Note: the PDK is modified. The flow below ran on IHP SG13G2 with a modified .lib file, in which the cells' delays, pin capacitances and power were randomly rescaled. The results are therefore not those of the original IHP SG13G2. The other PDK files (.lef, .gds, wire RC) are unchanged.

File: src/rtl/icache_bus_pkg.sv
// Shared bus constants and refill FSM states for the
// instruction cache and its memory-side refill bridge.
package icache_bus_pkg;

  localparam int ADDR_W         = 32;
  localparam int WORD_W         = 32;
  localparam int BLK_W          = 128;
  localparam int CACHE_BLK_SIZE = BLK_W;
  localparam int BEATS          = BLK_W / WORD_W;
  localparam int CNT_W          = $clog2(BEATS);
  localparam int OFF_W          = $clog2(BLK_W / 8);
  localparam int BYTE_SH        = $clog2(WORD_W / 8);

  typedef enum logic [1:0] {
    S_IDLE,
    S_ISSUE,
    S_WAIT,
    S_RESP
  } state_t;

endpackage

File: src/rtl/refill_line_buf.sv
// One-entry tag/valid store of the last completed refill line.
// Ports: cpu_clk, cpu_rstn, upd, upd_tag (write); tag (lookup), hit.
module refill_line_buf #(
  parameter int TAG_W = 28
) (
  input  logic             cpu_clk,
  input  logic             cpu_rstn,
  input  logic             upd,
  input  logic [TAG_W-1:0] upd_tag,
  input  logic [TAG_W-1:0] tag,
  output logic             hit
);

  logic             vld_q;
  logic [TAG_W-1:0] tag_q;

  always_ff @(posedge cpu_clk or negedge cpu_rstn) begin
    if (!cpu_rstn) begin
      vld_q <= 1'b0;
      tag_q <= '0;
    end else if (upd) begin
      vld_q <= 1'b1;
      tag_q <= upd_tag;
    end
  end

  assign hit = vld_q && (tag_q == tag);

endmodule

File: src/rtl/icache_refill_bridge.sv
// I-cache line refill bridge: 4 pipelined word reads -> 128-bit line.
// Ports: cpu_* request side, dev_* line return, mem_* word bus.
// Option LAST_LINE_BUF_EN: last-line tag hit skips the memory reads.
module icache_refill_bridge #(
  parameter int ADDR_W = icache_bus_pkg::ADDR_W,
  parameter int WORD_W = icache_bus_pkg::WORD_W,
  parameter int BLK_W  = icache_bus_pkg::BLK_W
) (
  input  logic              cpu_clk,
  input  logic              cpu_rstn,
  input  logic [3:0]        cpu_ren,
  input  logic [ADDR_W-1:0] cpu_raddr,
  output logic              dev_rrdy,
  output logic              dev_rvalid,
  output logic [BLK_W-1:0]  dev_rdata,
  output logic              mem_req,
  output logic [ADDR_W-1:0] mem_addr,
  input  logic              mem_gnt,
  input  logic              mem_rvalid,
  input  logic [WORD_W-1:0] mem_rdata
);

  import icache_bus_pkg::*;

  localparam int TAG_W = ADDR_W - OFF_W;
  localparam logic [CNT_W-1:0] LAST = CNT_W'(BEATS - 1);

  state_t           state_q, state_d;
  logic [CNT_W-1:0] iss_q, iss_d;
  logic [CNT_W-1:0] rcv_q, rcv_d;
  logic [TAG_W-1:0] base_q, base_d;
  logic [BLK_W-1:0] line_q, line_d;
  logic [BLK_W-1:0] rdata_q;
  logic             fill_done;
  logic             hit;
  logic             unused_ok;

  assign unused_ok = ^cpu_raddr[OFF_W-1:0];

`ifdef LAST_LINE_BUF_EN
  refill_line_buf #(
    .TAG_W (TAG_W)
  ) u_buf (
    .cpu_clk  (cpu_clk),
    .cpu_rstn (cpu_rstn),
    .upd      (fill_done),
    .upd_tag  (base_q),
    .tag      (cpu_raddr[ADDR_W-1:OFF_W]),
    .hit      (hit)
  );
`else
  assign hit = 1'b0;
`endif

  always_ff @(posedge cpu_clk or negedge cpu_rstn) begin
    if (!cpu_rstn) begin
      state_q <= S_IDLE;
      iss_q   <= '0;
      rcv_q   <= '0;
      base_q  <= '0;
      line_q  <= '0;
      rdata_q <= '0;
    end else begin
      state_q <= state_d;
      iss_q   <= iss_d;
      rcv_q   <= rcv_d;
      base_q  <= base_d;
      line_q  <= line_d;
      if (fill_done) rdata_q <= line_d;
    end
  end

  always_comb begin
    state_d   = state_q;
    iss_d     = iss_q;
    rcv_d     = rcv_q;
    base_d    = base_q;
    line_d    = line_q;
    fill_done = 1'b0;
    unique case (state_q)
      S_IDLE: begin
        if (|cpu_ren) begin
          base_d  = cpu_raddr[ADDR_W-1:OFF_W];
          iss_d   = '0;
          rcv_d   = '0;
          state_d = hit ? S_RESP : S_ISSUE;
        end
      end
      S_ISSUE, S_WAIT: begin
        if (state_q == S_ISSUE && mem_gnt) begin
          iss_d = iss_q + CNT_W'(1);
          if (iss_q == LAST) state_d = S_WAIT;
        end
        // Response after grant so a same-cycle last beat wins.
        if (mem_rvalid) begin
          line_d[32'(rcv_q)*WORD_W +: WORD_W] = mem_rdata;
          rcv_d = rcv_q + CNT_W'(1);
          if (rcv_q == LAST) begin
            state_d   = S_RESP;
            fill_done = 1'b1;
          end
        end
      end
      S_RESP:  state_d = S_IDLE;
      default: state_d = S_IDLE;
    endcase
  end

  assign dev_rrdy   = (state_q == S_IDLE);
  assign dev_rvalid = (state_q == S_RESP);
  assign dev_rdata  = rdata_q;
  assign mem_req    = (state_q == S_ISSUE);
  assign mem_addr   = {base_q, {OFF_W{1'b0}}}
                    + (ADDR_W'(iss_q) << BYTE_SH);

endmodule

File: config.mk
export PLATFORM = ihp-sg13g2
export DESIGN_NAME = icache_refill_bridge
export DESIGN_NICKNAME = d
export VERILOG_FILES = /design/src/rtl/icache_bus_pkg.sv /design/src/rtl/refill_line_buf.sv /design/src/rtl/icache_refill_bridge.sv
export SDC_FILE = /design/constraint.sdc
export NUM_CORES = 1
export LEC_CHECK = 0
export BUFFER_PORTS_ARGS = -buffer_cell sg13g2_buf_2
export CAP_MARGIN = 20
export CORE_MARGIN = 22
export CORE_UTILIZATION = 58
export CTS_CLUSTER_SIZE = 6
export DETAILED_ROUTE_END_ITERATION = 16
export GPL_TIMING_DRIVEN = 0
export LIB_FILES = /design/modified/sg13g2_stdcell_typ_1p20V_25C.lib
export PLACE_DENSITY = 0.95
export SLEW_MARGIN = 40
export SYNTH_ARGS = -nofsm -noshare
export SYNTH_HDL_FRONTEND = slang
export SYNTH_SLANG_ARGS = --single-unit
File: constraint.sdc
create_clock -name cpu_clk -period 2.6 [get_ports cpu_clk]
set_clock_uncertainty 0.15 [all_clocks]
set_input_delay 0.52 -clock cpu_clk [delete_from_list [all_inputs] [get_ports cpu_clk]]
set_output_delay 0.52 -clock cpu_clk [all_outputs]
set_load 0.05 [all_outputs]
File: ihp-sg13g2_excerpts/config.mk
# Excerpt of ihp-sg13g2/config.mk
# The design's config.mk overrides what is set with ?=.
export DONT_USE_CELLS += \
sg13g2_lgcp_1 \
sg13g2_sighold \
sg13g2_slgcp_1 \
sg13g2_dfrbp_2
export IO_PLACER_V ?= Metal2
export IO_PLACER_H ?= Metal3
export CORE_MARGIN ?= 17.5
export PLACE_DENSITY ?= 0.65
export MIN_ROUTING_LAYER    ?= Metal2
export MAX_ROUTING_LAYER    ?= Metal5
File: ihp-sg13g2_excerpts/tech.lef
# Excerpt of ihp-sg13g2/lef/sg13g2_tech.lef
LAYER Metal1
  TYPE ROUTING ;
  DIRECTION HORIZONTAL ;
  PITCH 0.42 ;
  WIDTH 0.16 ;
END Metal1
LAYER Metal2
  TYPE ROUTING ;
  DIRECTION VERTICAL ;
  PITCH 0.48 ;
  WIDTH 0.20 ;
END Metal2
LAYER Metal3
  TYPE ROUTING ;
  DIRECTION HORIZONTAL ;
  PITCH 0.42 ;
  WIDTH 0.20 ;
END Metal3
LAYER Metal4
  TYPE ROUTING ;
  DIRECTION VERTICAL ;
  PITCH 0.48 ;
  WIDTH 0.20 ;
END Metal4
LAYER Metal5
  TYPE ROUTING ;
  DIRECTION HORIZONTAL ;
  PITCH 0.42 ;
  WIDTH 0.20 ;
END Metal5
# Excerpt of ihp-sg13g2/lef/sg13g2_stdcell.lef
SITE CoreSite
  CLASS CORE ;
  SIZE 0.48 BY 3.78 ;
END CoreSite
File: ihp-sg13g2_excerpts/setRC.tcl
# Excerpt of ihp-sg13g2/setRC.tcl
# Resistance in kohm and capacitance in pF, per um of wire. Final timing uses extracted values instead.
set_layer_rc -layer Metal2 -resistance 2.53519E-03 -capacitance 1.69121E-04
set_layer_rc -layer Metal3 -resistance 1.54329E-03 -capacitance 1.82832E-04
set_layer_rc -layer Metal4 -resistance 6.31424E-04 -capacitance 1.66454E-04
set_layer_rc -layer Metal5 -resistance 6.84051E-04 -capacitance 8.57431E-05
set_wire_rc -signal -resistance 2.07259E-03 -capacitance 1.73072E-04
set_wire_rc -clock -resistance 2.48603E-03 -capacitance 1.44812E-04
File: ihp-sg13g2_excerpts/modified/cells.lib
/* Modified .lib (not the original IHP SG13G2 values) */
/* Excerpt of the modified library that the flow read. Cells: for some kinds of gate, the type with
   the most total area after synthesis of run 1. It also covers part of the worst setup path after
   synthesis of run 1. Delay tables are given for some arcs of that path, cut to the rows and
   columns near its slews and loads. Where several tables fit an arc's edges, the slowest sets its
   delay; tables that set no delay on this path are left out. The other tables are samples, cut to
   their first index points. Everything else is left out. */
/* /design/modified/sg13g2_stdcell_typ_1p20V_25C.lib (modified) */
library (sg13g2_stdcell_typ_1p20V_25C) {
  delay_model : table_lookup;
  capacitive_load_unit (1,pf);
  leakage_power_unit : "1pW";
  time_unit : "1ns";
  voltage_unit : "1V";
  nom_voltage : 1.2;
  power_lut_template (POWER_7x7ds1) {
    variable_1 : input_transition_time;
    variable_2 : total_output_net_capacitance;
  }
  lu_table_template (TIMING_DELAY_7x7ds1) {
    variable_1 : input_net_transition;
    variable_2 : total_output_net_capacitance;
  }
  power_lut_template (passive_POWER_7x1ds1) {
    variable_1 : input_transition_time;
  }
  cell (sg13g2_a221oi_1) {
    area : 14.5152;
    cell_leakage_power : 266.777;
    pin (Y) {
      direction : "output";
      function : "!((A1*A2)+(B1*B2)+C1)";
      timing () {
        related_pin : "A1";
        timing_sense : negative_unate;
        timing_type : combinational;
        cell_rise (TIMING_DELAY_7x7ds1) {
          index_1 ("0.0186, 0.0966");
          index_2 ("0.001, 0.0234");
          values ( \
            "0.122808, 0.353453", \
            "0.155408, 0.38847" \
          );
        }
      }
    }
    pin (A1) {
      direction : "input";
      capacitance : 0.00317421;
    }
    pin (A2) {
      direction : "input";
      capacitance : 0.00321264;
    }
    pin (B1) {
      direction : "input";
      capacitance : 0.00312925;
    }
    pin (B2) {
      direction : "input";
      capacitance : 0.00323203;
    }
    pin (C1) {
      direction : "input";
      capacitance : 0.00305581;
    }
  }
  cell (sg13g2_and2_1) {
    area : 9.072;
    cell_leakage_power : 194.03;
    pin (X) {
      direction : "output";
      function : "(A*B)";
      timing () {
        related_pin : "A";
        timing_sense : positive_unate;
        timing_type : combinational;
        cell_rise (TIMING_DELAY_7x7ds1) {
          index_1 ("0.0186, 0.0966");
          index_2 ("0.001, 0.0234");
          values ( \
            "0.0550269, 0.112118", \
            "0.0817444, 0.139643" \
          );
        }
      }
    }
    pin (A) {
      direction : "input";
      capacitance : 0.0022883;
    }
    pin (B) {
      direction : "input";
      capacitance : 0.00228251;
    }
  }
  cell (sg13g2_buf_16) {
    area : 45.36;
    cell_leakage_power : 2285.89;
    pin (X) {
      direction : "output";
      function : "A";
      internal_power () {
        related_pin : "A";
        rise_power (POWER_7x7ds1) {
          index_1 ("0.0186, 0.0966");
          index_2 ("0.001, 0.3744, 0.624");
          values ( \
            "0.0439485, 0.0489074, 0.0492379", \
            "0.0432574, 0.0466993, 0.0478416" \
          );
        }
      }
    }
    pin (A) {
      direction : "input";
      capacitance : 0.0173909;
    }
  }
  cell (sg13g2_buf_4) {
    area : 14.5152;
    pin (X) {
      direction : "output";
      function : "A";
      timing () {
        related_pin : "A";
        timing_sense : positive_unate;
        timing_type : combinational;
        cell_fall (TIMING_DELAY_7x7ds1) {
          index_1 ("0.0186, 0.0966, 0.174");
          index_2 ("0.001, 0.0936, 0.156");
          values ( \
            "0.081178, 0.16464, 0.210677", \
            "0.129799, 0.214572, 0.260813", \
            "0.161883, 0.249367, 0.295567" \
          );
        }
      }
    }
    pin (A) {
      direction : "input";
      capacitance : 0.00377619;
    }
  }
  cell (sg13g2_dfrbpq_1) {
    area : 48.9888;
    cell_leakage_power : 444.149;
    pin (Q) {
      direction : "output";
      function : "IQ";
      timing () {
        related_pin : "CLK";
        timing_sense : non_unate;
        timing_type : rising_edge;
        cell_fall (TIMING_DELAY_7x7ds1) {
          index_1 ("0.0186, 0.0966, 0.174");
          index_2 ("0.001, 0.0234, 0.039");
          values ( \
            "0.192856, 0.261398, 0.304664", \
            "0.239868, 0.308566, 0.352004", \
            "0.271471, 0.340134, 0.383524" \
          );
        }
      }
    }
    pin (CLK) {
      direction : "input";
      capacitance : 0.00240962;
      internal_power () {
        rise_power (passive_POWER_7x1ds1) {
          index_1 ("0.0186, 0.0966");
          values ( \
            "0.00563387, 0.00543685" \
          );
        }
      }
    }
    pin (D) {
      direction : "input";
      capacitance : 0.00123507;
    }
    pin (RESET_B) {
      direction : "input";
      capacitance : 0.00442539;
    }
    ff (IQ,IQN) {
      clear : "RESET_B'";
      clocked_on : "CLK";
      next_state : "D";
    }
  }
  cell (sg13g2_inv_1) {
    area : 5.4432;
    cell_leakage_power : 66.1534;
    pin (Y) {
      direction : "output";
      function : "!(A)";
      timing () {
        related_pin : "A";
        timing_sense : negative_unate;
        timing_type : combinational;
        cell_rise (TIMING_DELAY_7x7ds1) {
          index_1 ("0.0186, 0.0966");
          index_2 ("0.001, 0.0234, 0.039");
          values ( \
            "0.0213873, 0.0882928, 0.133262", \
            "0.0414267, 0.132474, 0.179236" \
          );
        }
      }
    }
    pin (A) {
      direction : "input";
      capacitance : 0.0026954;
    }
  }
  cell (sg13g2_mux2_1) {
    area : 18.144;
    cell_leakage_power : 278.363;
    pin (X) {
      direction : "output";
      function : "(!S*A0)+(S*A1)";
      timing () {
        related_pin : "S";
        timing_sense : negative_unate;
        timing_type : combinational;
        when : "(A0 * !A1)";
        cell_rise (TIMING_DELAY_7x7ds1) {
          index_1 ("0.0186, 0.0966, 0.174");
          index_2 ("0.001, 0.0234");
          values ( \
            "0.107473, 0.171868", \
            "0.138443, 0.202934", \
            "0.157703, 0.22217" \
          );
        }
      }
      internal_power () {
        related_pin : "S";
        rise_power (POWER_7x7ds1) {
          index_1 ("0.0186, 0.0966, 0.174");
          index_2 ("0.001, 0.0234");
          values ( \
            "0.00553683, 0.005769", \
            "0.00548111, 0.00570151", \
            "0.00546208, 0.00563929" \
          );
        }
      }
    }
    pin (A0) {
      direction : "input";
      capacitance : 0.00314202;
    }
    pin (A1) {
      direction : "input";
      capacitance : 0.00325961;
    }
    pin (S) {
      direction : "input";
      capacitance : 0.00570685;
    }
  }
  cell (sg13g2_nand2b_2) {
    area : 14.5152;
    pin (Y) {
      direction : "output";
      function : "!(!A_N*B)";
      timing () {
        related_pin : "B";
        timing_sense : negative_unate;
        timing_type : combinational;
        cell_fall (TIMING_DELAY_7x7ds1) {
          index_1 ("0.3294, 0.6408");
          index_2 ("0.001, 0.0468");
          values ( \
            "0.0928605, 0.320496", \
            "0.120876, 0.423346" \
          );
        }
      }
    }
    pin (A_N) {
      direction : "input";
      capacitance : 0.00173775;
    }
    pin (B) {
      direction : "input";
      capacitance : 0.00443637;
    }
  }
  cell (sg13g2_nand3_1) {
    area : 9.072;
    cell_leakage_power : 86.313;
    pin (Y) {
      direction : "output";
      function : "!(A*B*C)";
    }
    pin (A) {
      direction : "input";
      capacitance : 0.00227502;
    }
    pin (B) {
      direction : "input";
      capacitance : 0.0023775;
    }
    pin (C) {
      direction : "input";
      capacitance : 0.00235354;
    }
  }
  cell (sg13g2_nor2_1) {
    area : 7.2576;
    cell_leakage_power : 116.922;
    pin (Y) {
      direction : "output";
      function : "!(A+B)";
      timing () {
        related_pin : "A";
        timing_sense : negative_unate;
        timing_type : combinational;
        cell_rise (TIMING_DELAY_7x7ds1) {
          index_1 ("0.0186, 0.0966, 0.174");
          index_2 ("0.039, 0.0648");
          values ( \
            "0.333624, 0.521816", \
            "0.373534, 0.562488", \
            "0.409481, 0.598559" \
          );
        }
      }
    }
    pin (A) {
      direction : "input";
      capacitance : 0.00331434;
    }
    pin (B) {
      direction : "input";
      capacitance : 0.00318178;
    }
  }
  cell (sg13g2_o21ai_1) {
    area : 9.072;
    cell_leakage_power : 113.976;
    pin (Y) {
      direction : "output";
      function : "!((A1+A2)*B1)";
      timing () {
        related_pin : "A1";
        timing_sense : negative_unate;
        timing_type : combinational;
        cell_rise (TIMING_DELAY_7x7ds1) {
          index_1 ("0.0186, 0.0966");
          index_2 ("0.001, 0.0234");
          values ( \
            "0.0561469, 0.187847", \
            "0.0800926, 0.215067" \
          );
        }
      }
    }
    pin (A1) {
      direction : "input";
      capacitance : 0.00354013;
    }
    pin (A2) {
      direction : "input";
      capacitance : 0.00350763;
    }
    pin (B1) {
      direction : "input";
      capacitance : 0.00337011;
    }
  }
  cell (sg13g2_tielo) {
    area : 7.2576;
    cell_leakage_power : 77.5163;
    pin (L_LO) {
      direction : "output";
      function : "0";
    }
  }
  cell (sg13g2_xnor2_1) {
    area : 14.5152;
    cell_leakage_power : 251.249;
    pin (Y) {
      direction : "output";
      function : "!(A^B)";
      timing () {
        related_pin : "A";
        timing_sense : non_unate;
        timing_type : combinational;
        cell_rise (TIMING_DELAY_7x7ds1) {
          index_1 ("0.0186, 0.0966, 0.174");
          index_2 ("0.001, 0.0234");
          values ( \
            "0.0527642, 0.180823", \
            "0.0794797, 0.212026", \
            "0.0960758, 0.238976" \
          );
        }
      }
    }
    pin (A) {
      direction : "input";
      capacitance : 0.0062964;
    }
    pin (B) {
      direction : "input";
      capacitance : 0.00569891;
    }
  }
}
(results with the modified .lib)
Word level (Yosys, flattened, before mapping)
Index checks and enable logic that the tools add are counted.

word-level totals
  flip-flop bits (word level) = 290
  bits of input ports = 72
  word-level logic and storage cells = 45

cells by class
  add/subtract/negate cells = 4
  equal/unequal tests = 8
  shift operators = 2
  mux-type cells = 17
  reduce and logical (&&, ||, !) cells = 8

operators by type and width
  cell                                                      number
  two-way mux 128 bit                                       2
  bitwise mux 128 bit                                       1
  variable shift 32 x 34 -> 128 bit (first input constant)  1
  variable part select 32 x 34 -> 128 bit                   1
  negator 7 -> 34 bit                                       1
  adder 32 x 4 -> 32 bit                                    1
  two-way mux 2 bit                                         8
  equality test 2 bit (second input constant)               4
  one-hot mux 2 bit (2 select lines)                        2
  one-hot mux 2 bit (3 select lines)                        1
  AND reduction 3 bit                                       2
  adder 2 x 1 -> 2 bit (second input constant)              2
  != test 2 bit (second input constant)                     2
  OR reduction 4 bit                                        1
  two-way mux 1 bit                                         3
  equality test 2 x 1 -> 1 bit (second input constant)      1
  logical NOT 2 bit                                         1
  != test 2 x 1 -> 1 bit (second input constant)            1
  AND reduction 2 bit                                       1
  nonzero test 2 bit                                        1
  OR reduction 2 bit                                        1
  logical AND 1 bit                                         1

Logic depth before layout (Yosys ltp)
Gate-level depths: netlist of run 1.

  depth after elaboration = 6
  depth in mapped cells = 7
  mapped depth without buffers = 4

Least setup slack after synthesis of run 1
OpenSTA, ideal clock, no wires.

  path type = reg2reg
  start = register state_q[0]
  end = register base_q[10]
  setup time = 0.151 ns
  arrival time = 1.447 ns
  required time = 2.299 ns
  setup slack = 0.852 ns
  stages on the path, launching flop included = 7
  buffers on the path = 3
  path through = dfrbpq_1 > buf_4 > nor2_1 > nand2b_2 > buf_8 > buf_16 > mux2_1

between the ends
  word-level cells in the longest chain between the ends = 2

ends and longest elaborated chain
  what                                  line                        RTL
  start, declared                       icache_refill_bridge.sv:28  state_t state_q, state_d;
  start signal, assigned                icache_refill_bridge.sv:64  state_q <= state_d;
  logical NOT 2 bit                     n/a
  named net dev_rrdy                    icache_refill_bridge.sv:13  output logic dev_rrdy,
  AND reduction 2 bit (no source line)  n/a
  end signal, assigned                  icache_refill_bridge.sv:67  base_q <= base_d;
  end, declared                         icache_refill_bridge.sv:31  logic [TAG_W-1:0] base_q, base_d;

The timed path passes the listed nets, and every way through them passes these cells.
A chain may end at the register's enable or synchronous reset.

Final worst setup path of run 1
  start = register state_q[0]
  end = register base_q[15]

between the ends
  word-level cells in the longest chain between the ends = 2

ends and longest elaborated chain
  what                                  line                        RTL
  logical NOT 2 bit                     icache_refill_bridge.sv:80  unique case (state_q)
  AND reduction 2 bit (no source line)  n/a

Every way passes these cells.

Use of the excerpt's cells after synthesis of run 1
instances and area
  cell type                      number  area (um^2)
  dfrbpq_1                       258     12639.1
  mux2_1                         221     4009.8
  buf_16                         12      544.3
  o21ai_1                        35      317.5
  nand3_1                        34      308.4
  buf_4                          15      217.7
  inv_1                          38      206.8
  a221oi_1                       4       58.1
  nor2_1                         6       43.5
  nand2b_2                       1       14.5
  xnor2_1                        1       14.5
  and2_1                         1       9.1
  tielo                          1       7.3
  types not in the excerpt (11)  37      497.0
  all cells                      664     18887.8

Slew, load and delay along the worst setup path after synthesis of run 1
OpenSTA, ideal clock, no wires.

launch
  path type = reg2reg
  clock arrival at the launching flip-flop = 0.0000 ns

arc by arc
  cell type  arc       edges         input slew (ns)  fanout  load (pF)  cell delay (ns)  arrival at the output (ns)
  dfrbpq_1   CLK to Q  rise to fall  0.0000           3       0.0162     0.2282           0.2282
  buf_4      A to X    fall to fall  0.0727           10      0.0293     0.1407           0.3689
  nor2_1     A to Y    fall to rise  0.0500           3       0.0578     0.4871           0.8560
  nand2b_2   B to Y    rise to fall  0.6141           1       0.0086     0.1675           1.0236
  buf_8      A to X    fall to fall  0.1416           10      0.0794     0.1862           1.2098
  buf_16     A to X    fall to fall  0.0631           10      0.0566     0.1225           1.3323
  mux2_1     S to X    fall to rise  0.0362           1       0.0012     0.1151           1.4474

end of the path
  arrival time = 1.4474 ns
  required time = 2.2991 ns
  setup slack = 0.8517 ns

(results with the modified .lib)
==> results.md, run 1 <==
- The final weighted congestion of routability-driven global placement is between 0.5 and 0.6.
- The number of buffers created by CTS is 52.
- The total setup violations reported at the end of the flow is 0.
- For this run, the number of Yosys warnings is 1.
- Of the total synthesized cell area, the portion taken by AND, OR, NAND and NOR gates is 0.02824.
- Summed over all nets, the half-perimeter wirelength after detailed placement is 30.10 mm.
- For this run, the detailed router's first-pass iteration total came to 5.
- The total overflow reported by the global router is 0.
- The start point of the worst min-delay path is cpu_raddr[4].
- Clock-pin slew was measured on the worst setup and hold paths at 0.03 ns.
- The normalized max-slew margin is 0.8225.
- Of the cells placed in the final design, the portion with a size suffix greater than 1 is 0.3210.
- The final layout contains 1100 nets.
- In this run the worst hold path is classified as input pin to flip-flop.
- After clock tree synthesis, the setup repair step added 0 buffers.
- The largest driver fanout on the critical path is 8.
- The post-route fraction of the period consumed by the critical path is 0.9339.
- The CTS root buffer is sg13g2_buf_8.
- The compound-gate portion of the synthesized area is 0.02228.
- Across all register-to-register paths, the minimum setup slack is around 0.17 ns.
- The summed instance area of the synthesized netlist is approximately 19000 um2.
- For the worst setup path, the data arrival time is 2.56 ns.
- CTS built an H-tree with a depth of 3.
- The number of distinct standard cells referenced by the synthesized netlist is 24.
- The end-of-flow core utilization is 0.7488.
- Setup repair after global routing left no endpoint under its margin.
- TritonCTS built the clock tree.
- During tapcell insertion the tool placed 0 well taps.
- Row generation in the floorplan step produced 47 rows.
- Clock latency on the worst-skew pair, taken at its later pin, is 0.43 ns.
- The number of nets with antenna violations after detailed routing is 0.
- The number of max-fanout violations in the final report is 0.
- Hold repair after CTS inserted 0 buffers.
- The max-slew violation total from the final report is 0.
- The post-route DRC violation count is 0.
- The mean post-synth cell area is approximately 28 um2.
- In this run, the number of DRC markers left after iteration 0 of detailed routing was 338.
- Relative to the synthesized area, the layout overhead comes to 26.77%.
- The static leakage power is 993.2 nW.
- Among all flip-flop cells after synthesis, the most frequent one is sg13g2_dfrbpq_1.
- The required time at the worst-slack endpoint is around 2.7 ns.
- Post-CTS repair changed the size of 0 cells.
- The clock sink total is ~260.
- The number of vias in the routed layout is between 6000 and 7000.
- In the routed layout, each cell is associated on average with a via count of around 6.4.
- The I/O pin count is roughly 240.
- The count of buffers added on input and output ports is around 230.
- The worst setup path is launched from a flip-flop.
- The number of global-route vias before repair is between 7000 and 8000.
- The launching element of the worst setup path is state_q[0].
- The starting density of the core is 0.5906.
- The largest area contributor in the netlist is sg13g2_dfrbpq_1.
- Of the total synthesized cell area, the portion taken by XOR and XNOR cells is 0.001537.
- Dividing total power by cell area gives a power density of roughly 530 nW/um2.
- The final layout contains routed wiring with a total length of 40.35 mm.
- The final period demand of the worst path is 2.428 ns.
- Entering global routing, the biggest net connects 9 pins.
- The core area is approximately 32000 um2.
- The number of cells produced by synthesis is ~660.
- For this run, the register share of the synthesized area comes to 0.6692.
- The initial antenna violation count is 0.
- The slew of the pin with the lowest slew margin is approximately 0.45 ns.
- The post-place setup slack is -0.1380 ns.
- The worst setup path is captured at a flip-flop.
- The total of flip-flops plus latches after synthesis is around 260.
- The first global-routing pass estimated 59.54 mm of wire.
- The die covers slightly above 50000 um2.
- Across the run, the number of max-cap violations was 0.
- 0 antenna diodes ended up in the layout.
- The count of endpoints failing hold in the final timing report is 0.
- In this run the horizontal extent of the chip is approximately 220 um.
- Of the post-synthesis cell area, the dominant cell type holds 0.6692.
- The highest clock rate is a little over 0.4 GHz.
- The run finished with clean final reports.
- Across the VDD grid, the largest voltage drop is 10.43 mV.
- The final worst setup slack is about 0.17 ns.
- After synthesis, the share of cell area in mux cells is 0.2123.
- By area, the combinational part of the netlist is dominated by multiplexers.
- No sink is reached through more buffers than the 3 on the longest clock path.
- Ranked by total cell area, the synthesized netlist is headed by sg13g2_dfrbpq_1 (67%), sg13g2_mux2_1 (21%), sg13g2_buf_16 (2.9%), sg13g2_o21ai_1 (1.7%), sg13g2_nand3_1 (1.6%).
- The hold slack is 0.1503 ns.
- The setup path with the least slack is of type flip-flop to flip-flop.
- The vertical extent of the die is 224.5 um.
- The launching point of the worst reg2reg path is state_q[0].
- The post-detailed-route wirelength per cell is ~40 um.
- Across every metal layer, demand over resource in global routing totals 0.1047.
-- layer usage --
| metal | wire (um) | vias up | track usage |
|---|---|---|---|
| Metal3 | 17470 | 124 | 0.1584 |
| Metal5 | 5 | - | 0 |
| Metal4 | 859 | 2 | 0 |
| Metal2 | 22020 | 3204 | 0.2733 |
| Metal1 | - | 3259 | - |
-- cell families (layout without fill, tap and decap cells) --
| kind of cell | after synthesis | count (layout) |
|---|---|---|
| flip-flops | 258 | 258 |
| multiplexers | 221 | 221 |
| buffers and inverters | 82 | 448 |
| AND/OR/NAND/NOR | 57 | 57 |
| AO/OA/AOI/OAI | 43 | 43 |
| XOR/XNOR | 2 | 2 |
| other | 1 | 2 |
-- worst paths after layout --
| check | end | cells past startpoint |
|---|---|---|
| worst max-delay path | base_q[15] | 9 |
| worst min-delay path | base_q[0] | 2 |
| worst max register to register | base_q[15] | 9 |
| worst min register to register | dev_rdata[90] | 2 |
| max in group asynchronous | line_q[61] | 6 |
| min in group asynchronous | base_q[27] | 3 |
-- layout make-up --
cell class                      instances  area [um2]
Inverter                               38       206.8
Buffer                                 44        1041
Fill cell                            1088        8034
Sequential cell                       258       12640
Tie cell                                2       14.52
Timing Repair Buffer                  309        2660
Multi-Input combinational cell        323        4993
Clock buffer                           57        2390
-- cell usage after synthesis (4+ instances only) --
cell / n
sg13g2_a221oi_1: 4
sg13g2_buf_16: 12
sg13g2_buf_2: 5
sg13g2_buf_4: 15
sg13g2_buf_8: 9
sg13g2_dfrbpq_1: 258
sg13g2_inv_1: 38
sg13g2_mux2_1: 221
sg13g2_nand2_1: 5
sg13g2_nand2b_1: 4
sg13g2_nand3_1: 34
sg13g2_nor2_1: 6
sg13g2_o21ai_1: 35
-- critical path, stage by stage (launching register included) --
cell and delay [ns]:
sg13g2_dfrbpq_1 0.27, sg13g2_buf_4 0.17, sg13g2_buf_1 0.20, sg13g2_nor2_1 0.16
sg13g2_nand2b_2 0.07, sg13g2_buf_8 0.11, sg13g2_buf_1 0.37, sg13g2_buf_16 0.23
sg13g2_buf_1 0.32, sg13g2_mux2_1 0.22
-- cell usage in the layout, fill, tap and decap left out, drive strengths merged --
| cell | Yosys | final |
|---|---|---|
| buf | 44 | 410 |
| dfrbpq | 258 | 258 |
| mux2 | 221 | 221 |
| inv | 38 | 38 |
| o21ai | 35 | 35 |
| nand3 | 34 | 34 |
| nor2 | 6 | 6 |
| nand2 | 5 | 5 |
| nand2b | 5 | 5 |
| a221oi | 4 | 4 |
| nand4 | 3 | 3 |
| a22oi | 3 | 3 |
| nor4 | 2 | 2 |
| tielo | 1 | 2 |
| xor2 | 1 | 1 |
| xnor2 | 1 | 1 |
| nor3 | 1 | 1 |
| and2 | 1 | 1 |
| a21o | 1 | 1 |
-- sequential cells by signal (all words and copies together) (netlist names) --
register	cells
line_q	96
state_q	2
rcv_q	2
dev_rdata	128
iss_q	2
base_q	28
-- per-stage QoR --
stage | setup TNS [ns] | std cells | power [W] | area, um2
final | 0 | 1031 | 0.01274 | 23940
after global routing | 0 | 1031 | 0.01335 | 23940
after CTS | 0 | 1031 | 0.01280 | 23940
after detailed placement | -1.746 | 974 | 0.009721 | 21550
after global placement | -480.81 | 893 | 0.009438 | 20960
after floorplan | 0 | 665 | 0.008142 | 18900
-- report_power, final --
part	switching (W)	internal, W
clock	0.00124	0.00174
sequential	0.000749	0.00413
combinational	0.00343	0.00145
total	0.00542	0.00732
Power figures use the tool's default switching activity.
==> run 2, diff against run 1 <==
--- a/config.mk
+++ b/config.mk
@@ -13,7 +13,7 @@
 export DETAILED_ROUTE_END_ITERATION = 16
 export GPL_TIMING_DRIVEN = 0
 export LIB_FILES = /design/modified/sg13g2_stdcell_typ_1p20V_25C.lib
-export PLACE_DENSITY = 0.95
+export PLACE_DENSITY_LB_ADDON = 0.1
 export SLEW_MARGIN = 40
 export SYNTH_ARGS = -nofsm -noshare
 export SYNTH_HDL_FRONTEND = slang
(results with the modified .lib)
==> results.md, run 2 (same netlist as run 1, synthesis figures left out) <==
- The length in cells of the worst reg-to-reg path is 9.
- The share of total power dissipated in the clock network is 0.234.
- The total setup violations reported at the end of the flow is 0.
- Counting instances, the worst hold path has a depth of 2.
- Leaving out fill and tap cells, the most frequent cell in the layout is sg13g2_dfrbpq_1.
- The fraction of power spent switching nets is 0.4186.
- The top layer reached by signal wires is Metal4.
- After detailed routing, the average wire length per cell comes to 36.74 um.
- At the pin with the least slew margin, the transition time is roughly 0.45 ns.
- The highest clock rate is between 0.4 and 0.5 GHz.
- The die covers just over 50000 um2.
- The starting density of the core is 0.5906.
- The worst hold-check path type is input pin to flip-flop.
- The count of endpoints failing hold in the final timing report is 0.
- The normalized max-slew margin is 0.8204.
- The number of max-fanout violations in the final report is 0.
- For this block, the via count after detailed routing is ~6400.
- Entering global routing, the biggest net connects 9 pins.
- In the finished design, the share of the clock period the worst path needs comes to 0.9323.
- The max-slew violation total from the final report is 0.
- The max-cap check violation count is 0.
- During placement, the flow inserted port buffers numbering between 200 and 250.
- The number of filler cells placed in the layout is 1168.
- The setup slack on the worst flop-to-flop path is 0.18 ns.
- In the layout the commonest cells are sg13g2_dfrbpq_1 (258), sg13g2_buf_2 (233), sg13g2_mux2_1 (221), sg13g2_buf_1 (82), sg13g2_buf_16 (60).
- The largest driver fanout on the critical path is 8.
- STA puts the critical path data required time at ~2.7 ns.
- The first routing iteration left just under 300 violations.
- The repair_antennas step left the layout with diodes totalling 0.
- In this run the remaining antenna-violating nets after routing total 0.
- In the final layout, the share of cells above drive strength 1 is 0.3197.
- The HPWL after detailed placement is roughly 30 mm.
- The detailed router put a total of 19.84 mm of wire on Metal2.
- Of the total power, registers draw 0.384.
- The initial antenna violation count is 0.
- For this run, the post-layout net count is ~1100.
- The number of global-route vias before repair is 7093.
- The final weighted congestion of routability-driven global placement is between 0.6 and 0.7.
- In the final timing run, aggregate negative setup slack is 0 ns.
- The row count is 47.
- The run finished with clean final reports.
- For hold timing, the worst endpoint is base_q[26].
- The number of setup buffers added after CTS is 0.
- The I/O pin count is 235.
- The clock latency at the later pin of the worst-skew pair is between 0.4 and 0.5 ns.
- The number of buffers created by CTS is 52.
- The clock tree from TritonCTS is done.
- The buffer depth of the longest clock path is 3.
- Across the VDD grid, the largest voltage drop is roughly 5.5 mV.
- The critical register-to-register path endpoint is base_q[7].
- The final wirelength is approximately 38 mm.
- The level count of the clock H-tree is 3.
- The worst setup path is captured at a flip-flop.
- The number of buffers inserted for hold repair after clock tree synthesis is 0.
- The number of tap cells inserted is 0.
- The clock slew at the register clock pins of the worst setup and hold paths is approximately 0.030 ns.
- In this run the power spent charging and discharging nets is between 0.005 and 0.006 W.
- The start point of the worst min-delay path is cpu_raddr[30].
- The number of iterations in the first detailed-routing pass is 4.
- Setup repair after global routing left no endpoint under its margin.
- The hold slack is roughly 0.15 ns.
- The launching point of the worst reg2reg path is state_q[0].
- The ratio of total power to cell area is 526.3 nW/um2.
- Internal power comes to 0.007321 W.
- The post-route DRC violation count is 0.
- The number of gates resized after CTS was 0.
- Summed over all layers, the global routing overflow is 0.
- Summed over all nets, wire length on Metal3 after detailed routing comes to 17.49 mm.
- The die outline width is 224.5 um.
- The vertical extent of the die is around 220 um.
- The startpoint class of the critical path is a flip-flop.
- The wire length of the first global-routing pass is 56.79 mm.
- In the global route stage, overall resource usage came out at 0.09934.
- The smallest clock period supported by the final layout is computed as 2.424 ns.
- Relative to the synthesized area, the layout overhead comes to 26.68%.
- The share of total power dissipated in combinational logic is 0.382.
- The category of the critical setup timing path is flip-flop to flip-flop.
- Wire segments on Metal4 add up to between 400 and 500 um in the final route.
- Summed over all cells, the static leakage comes to between 900 and 1000 nW.
- The root buffer cell chosen for the clock tree is sg13g2_buf_8.
- The number of flip-flops under the largest register name is 128.
- The core region is 31980 um2.
- The endpoint arrival time on the critical path is approximately 2.6 ns.
- The detailed-route vias per instance is a little over 6.
- The clock sink total is 258.
==> run 2: changes by cell type in the layout (fill, tap and decap cells not counted), sizes merged <==
cell / before / now
buf: 410 / 408
==> run 2: per-layer routing <==
metal | vias to the layer above | global-route usage
Metal1 | 3264 | -
Metal3 | 88 | 0.1615
Metal2 | 3023 | 0.2442
Metal4 | 0 | 0.0006959
Metal5 | - | 0
==> run 2: through the flow <==
stage | utilization | setup WS, ns | instance area [um2] | instances | power (W)
after floorplan | - | 0.8517 | 18900 | 665 | 0.008142
final | 0.7482 | 0.1760 | 23930 | 1029 | 0.01259
after global routing | 0.7482 | 0.03075 | 23930 | 1029 | 0.01326
after CTS | 0.7482 | 0.1699 | 23930 | 1029 | 0.01270
after detailed placement | 0.6735 | -0.2014 | 21540 | 972 | 0.009705
after global placement | 0.6555 | -1.864 | 20960 | 893 | 0.009466
==> run 2: layout make-up <==
cell class,count,area (um2),share of cell area
timing repair buffer,307,2642,0.1104
sequential,258,12640,0.5282
multi-input combinational,323,4993,0.2087
buffer,44,1041,0.04353
tie,2,14.52,0.0006067
inverter,38,206.8,0.008645
clock buffer,57,2390,0.09987
==> run 2: worst max-delay path by stage <==
stage / startpoint / end / slack, ns
after floorplan: state_q[0] / base_q[10] / 0.85
after global placement: cpu_rstn / dev_rdata[104] / -1.86
after detailed placement: cpu_ren[2] / base_q[7] / -0.20
after CTS: state_q[0] / base_q[7] / 0.17
after global routing: state_q[0] / base_q[7] / 0.03
final: state_q[0] / base_q[7] / 0.18
==> run 2: power by group through the flow <==
stage,Sequential [W],Clock (W),Combinational [W]
after floorplan,0.00658,0,0.00156
after global placement,0.00481,0,0.00466
after detailed placement,0.00485,0,0.00485
after CTS,0.00485,0.00297,0.00487
after global routing,0.00500,0.00313,0.00513
final,0.00484,0.00294,0.00481
==> run 2: worst max-delay path: stages, from the launching register on <==
cell and delay (ns):
sg13g2_dfrbpq_1 0.27, sg13g2_buf_4 0.17, sg13g2_buf_1 0.21, sg13g2_nor2_1 0.18, sg13g2_nand2b_2 0.08, sg13g2_buf_8 0.11, sg13g2_buf_1 0.38, sg13g2_buf_16 0.23
sg13g2_buf_1 0.30, sg13g2_mux2_1 0.22
==> run 3, diff against run 2 <==
--- a/config.mk
+++ b/config.mk
@@ -13,8 +13,9 @@
 export DETAILED_ROUTE_END_ITERATION = 16
 export GPL_TIMING_DRIVEN = 0
 export LIB_FILES = /design/modified/sg13g2_stdcell_typ_1p20V_25C.lib
-export PLACE_DENSITY_LB_ADDON = 0.1
-export SLEW_MARGIN = 40
+export PLACE_DENSITY = 0.92
+export SLEW_MARGIN = 5
 export SYNTH_ARGS = -nofsm -noshare
 export SYNTH_HDL_FRONTEND = slang
+export SYNTH_HIERARCHICAL = 1
 export SYNTH_SLANG_ARGS = --single-unit
(results with the modified .lib)
==> results.md, run 3 <==
- The max-slew violation total from the final report is 0.
- The share of the Yosys chip area taken by registers is 0.6692.
- Clock-pin slew was measured on the worst setup and hold paths at around 0.030 ns.
- The clock sink total is 258.
- Synthesis produced a netlist whose cell count is 664.
- The vertical extent of the die is 224.5 um.
- In the synthesized netlist, the cells that appear most often are sg13g2_dfrbpq_1 (258), sg13g2_mux2_1 (221), sg13g2_inv_1 (38).
- For this configuration, the core starts out at a cell density of 0.5906.
- The repair_antennas step left the layout with diodes totalling 0.
- In this run the mean area of a mapped cell was about 28 um2.
- The post-detailed-route wirelength per cell is ~40 um.
- The flow ran to the end, and the final reports show no timing, DRC or antenna violations.
- For this run the aggregate overflow at the end of global routing stands at 0.
- The number of iterations in the first detailed-routing pass is 4.
- The setup TNS is 0 ns.
- sg13g2_dfrbpq_1 is the most common cell in the netlist.
- At the end of routability-driven placement, the weighted congestion stood at roughly 0.59.
- Along the worst path, the maximum fanout reaches 8.
- The total of flip-flops plus latches after synthesis is roughly 260.
- In this run the static leakage power is 989.2 nW.
- The die outline width is between 200 and 250 um.
- The summed instance area of the synthesized netlist is 18890 um2.
- The number of max-fanout violations in the final report is 0.
- The layout overhead on the synthesized area is 26.72%.
- The final wirelength is between 40 and 50 mm.
- The share of total power dissipated in combinational logic is 0.384.
- The count of synthesis-stage warnings from yosys is 3.
- The number of standard cells in the final layout excluding fillers is approximately 1000.
- The most common cell after layout, fill and taps aside is sg13g2_dfrbpq_1.
- Traced cell by cell, the critical path runs through buf_8 > buf_1 > xor2_1 > nand4_1 > buf_4 > buf_1 > buf_4 > buf_1 > nand3_1 > o21ai_1.
- The startpoint class of the critical path is a flip-flop.
- The ratio of total power to cell area is 533.9 nW/um2.
- The largest individual stage delay along the critical path comes from the cell sg13g2_buf_1.
- The largest incremental delay on the critical path is between 0.3 and 0.4 ns.
- The critical path in this run is classified as flip-flop to flip-flop.
- In this design, the critical path's most frequently occurring cell is sg13g2_buf_1.
- The register with the most flip-flops in the layout has 128 of them.
- The critical path contains buffers and inverters numbering 6 combined.
- During tapcell insertion the tool placed 0 well taps.
- Setup violations remaining at the end of the flow were counted as 0.
- The dominant register cell in the synthesized netlist is sg13g2_dfrbpq_1.
- The max-cap check violation count is 0.
- Of the total power, the share spent switching nets is 0.4269.
- The required time at the worst-slack endpoint is 2.70 ns.
- The normalized max-slew margin is 0.8128.
- The layout has between 1000 and 1500 filler cells.
- TritonCTS built the clock tree.
- The reported net switching power is roughly 0.0055 W.
- Counting tap cells, the placed design contains a total of 973 instances.
- The buffer depth of the longest clock path is 3.
- The number of buffers created by CTS is 52.
- The tightest min-delay check is of the input pin to flip-flop type.
- The row count is 47.
- The clock latency at the later pin of the worst-skew pair is ~0.43 ns.
- Timing analysis after detailed placement gives a worst setup slack of -0.1352 ns.
- Yosys attributes the largest share of cell area to sg13g2_dfrbpq_1 (67%), sg13g2_mux2_1 (21%), sg13g2_buf_16 (2.9%), sg13g2_o21ai_1 (1.7%), sg13g2_nand3_1 (1.6%).
- The core area is around 32000 um2.
- STA classifies the critical path endpoint as a flip-flop.
- The die covers between 50000 and 60000 um2.
- After layout, the worst setup slack is approximately 0.14 ns.
- Total power for the finished layout comes to between 0.01 and 0.015 W.
- The share of layout cells above drive strength 1 is 0.3204.
- Among cell families on the critical path, the largest total delay comes from buffers and inverters.
- The level count of the clock H-tree is 3.
- Entering global routing, the biggest net connects 9 pins.
- The end-of-flow core utilization is 0.7485.
- In this run the post-CTS setup repair buffer count came out at 0.
- The final net count is around 1100.
- During placement, the flow inserted port buffers numbering 228.
- The largest area contributor in the netlist is sg13g2_dfrbpq_1.
- Data arrives at the worst endpoint at approximately 2.6 ns.
- The library cells used most frequently in the layout, excluding fill and tap cells, are sg13g2_dfrbpq_1 (258), sg13g2_buf_2 (234), sg13g2_mux2_1 (221), sg13g2_buf_1 (82), sg13g2_buf_16 (60).
- The number of global-route vias before repair was approximately 7200.
- The I/O pin count is about 240.
- Across all layers, the routed design uses ~6600 vias.
- Detailed placement ended at an HPWL of 29.17 mm.
- The clock network fraction of total power is 0.233.
- The proportion of power drawn by flip-flops and latches is 0.383.
- The slew of the pin with the lowest slew margin is 0.4693 ns.
- The wire length of the first global-routing pass is approximately 61 mm.
- In the global route stage, overall resource usage came out at 0.1072.
- The internal power summed over all cells is between 0.007 and 0.008 W.
- The initial detailed-routing violation count is 399.
- Setup repair after global routing left no endpoint under its margin.
- The share of synthesized area in the top cell type comes to 0.6692.
- The count of endpoints failing hold in the final timing report is 0.
- The post-route DRC violation count is 0.
- The number of distinct standard cells referenced by the synthesized netlist is 24.
- The post-route fraction of the period consumed by the critical path is 0.9472.
- The initial antenna violation count was 0.
- The number of nets with antenna violations after detailed routing is 0.
- Dividing the detail-routed via count by the number of cells gives roughly 6.4.
- The final period demand of the worst path is between 2 and 2.5 ns.
- The CTS root buffer is sg13g2_buf_8.
- Across the VDD grid, the largest voltage drop is roughly 4.2 mV.
- The highest clock rate is between 0.4 and 0.5 GHz.
## run 3: cell types whose count changed in the layout (fill, tap and decap cells not counted)
cell	delta
sg13g2_buf_2	+1
## run 3: kinds of logic (layout without fill, tap and decap cells)
| kind of cell | after synthesis | after routing | share of synthesized area |
|---|---|---|---|
| other | 1 | 2 | 0.0003842 |
| xor gates and xnor gates | 2 | 2 | 0.001537 |
| and+or+nand+nor | 57 | 57 | 0.02824 |
| AOI/OAI and AO/OA | 43 | 43 | 0.02228 |
| DFF | 258 | 258 | 0.6692 |
| muxes | 221 | 221 | 0.2123 |
| buffers and inverters | 82 | 447 | 0.06609 |
## run 3: layout make-up
type	instances	area (um2)	share of cell area
timing repair buffer	308	2651	0.1107
clock buffer	57	2390	0.09983
sequential	258	12640	0.5280
inverter	38	206.8	0.008642
tie	2	14.52	0.0006064
multi-input combinational	323	4993	0.2086
buffer	44	1041	0.04351
## run 3: per-stage QoR
stage / hold slack (ns) / area (um2)
2_1_floorplan: 0.1698 / 18900
3_3_place_gp: 0.1756 / 20960
3_5_place_dp: 0.1828 / 21540
4_1_cts: 0.1270 / 23930
5_1_grt: 0.1132 / 23940
6_report: 0.1543 / 23940
## run 3: final timing paths
| path | from | to | slack (ns) | cells after the start |
|---|---|---|---|---|
| worst max-delay path | state_q[1] | dev_rdata[81] | 0.14 | 10 |
| worst min-delay path | cpu_raddr[24] | base_q[20] | 0.15 | 2 |
| worst max register to register | state_q[1] | dev_rdata[81] | 0.14 | 10 |
| worst min register to register | line_q[67] | dev_rdata[67] | 0.20 | 2 |
| max in group asynchronous | cpu_rstn | dev_rdata[12] | 0.84 | 5 |
| min in group asynchronous | cpu_rstn | line_q[90] | 0.60 | 3 |
## run 3: worst reg2reg max path: cells and delay by family (launching register included)
family,cells,stage delay (ns)
AO/OA/AOI/OAI,1,0.08
XOR/XNOR,1,0.15
flip-flops,1,0.24
AND/OR/NAND/NOR,2,0.34
buffers and inverters,6,1.33
## run 3: power by group through the flow
stage / logic [W] / registers, W / clock network (W)
floorplan: 0.00156 / 0.00658 / 0
global placement: 0.00463 / 0.00482 / 0
detailed placement: 0.00485 / 0.00484 / 0
CTS: 0.00495 / 0.00490 / 0.00299
global route: 0.00520 / 0.00504 / 0.00315
finish: 0.00490 / 0.00489 / 0.00298
## run 3: routing by layer
| metal | wire [um] | global-route usage |
|---|---|---|
| Metal5 | 0 | 0 |
| Metal4 | 1122 | 0.0001740 |
| Metal3 | 17920 | 0.1650 |
| Metal2 | 22190 | 0.2759 |
## run 3: timing repair
| item | 4_1_cts | 5_1_grt |
|---|---|---|
| hold buffers | 0 | 0 |
| gates resized for setup | 0 | 1 |
| setup endpoints to repair | 0 | 4 |
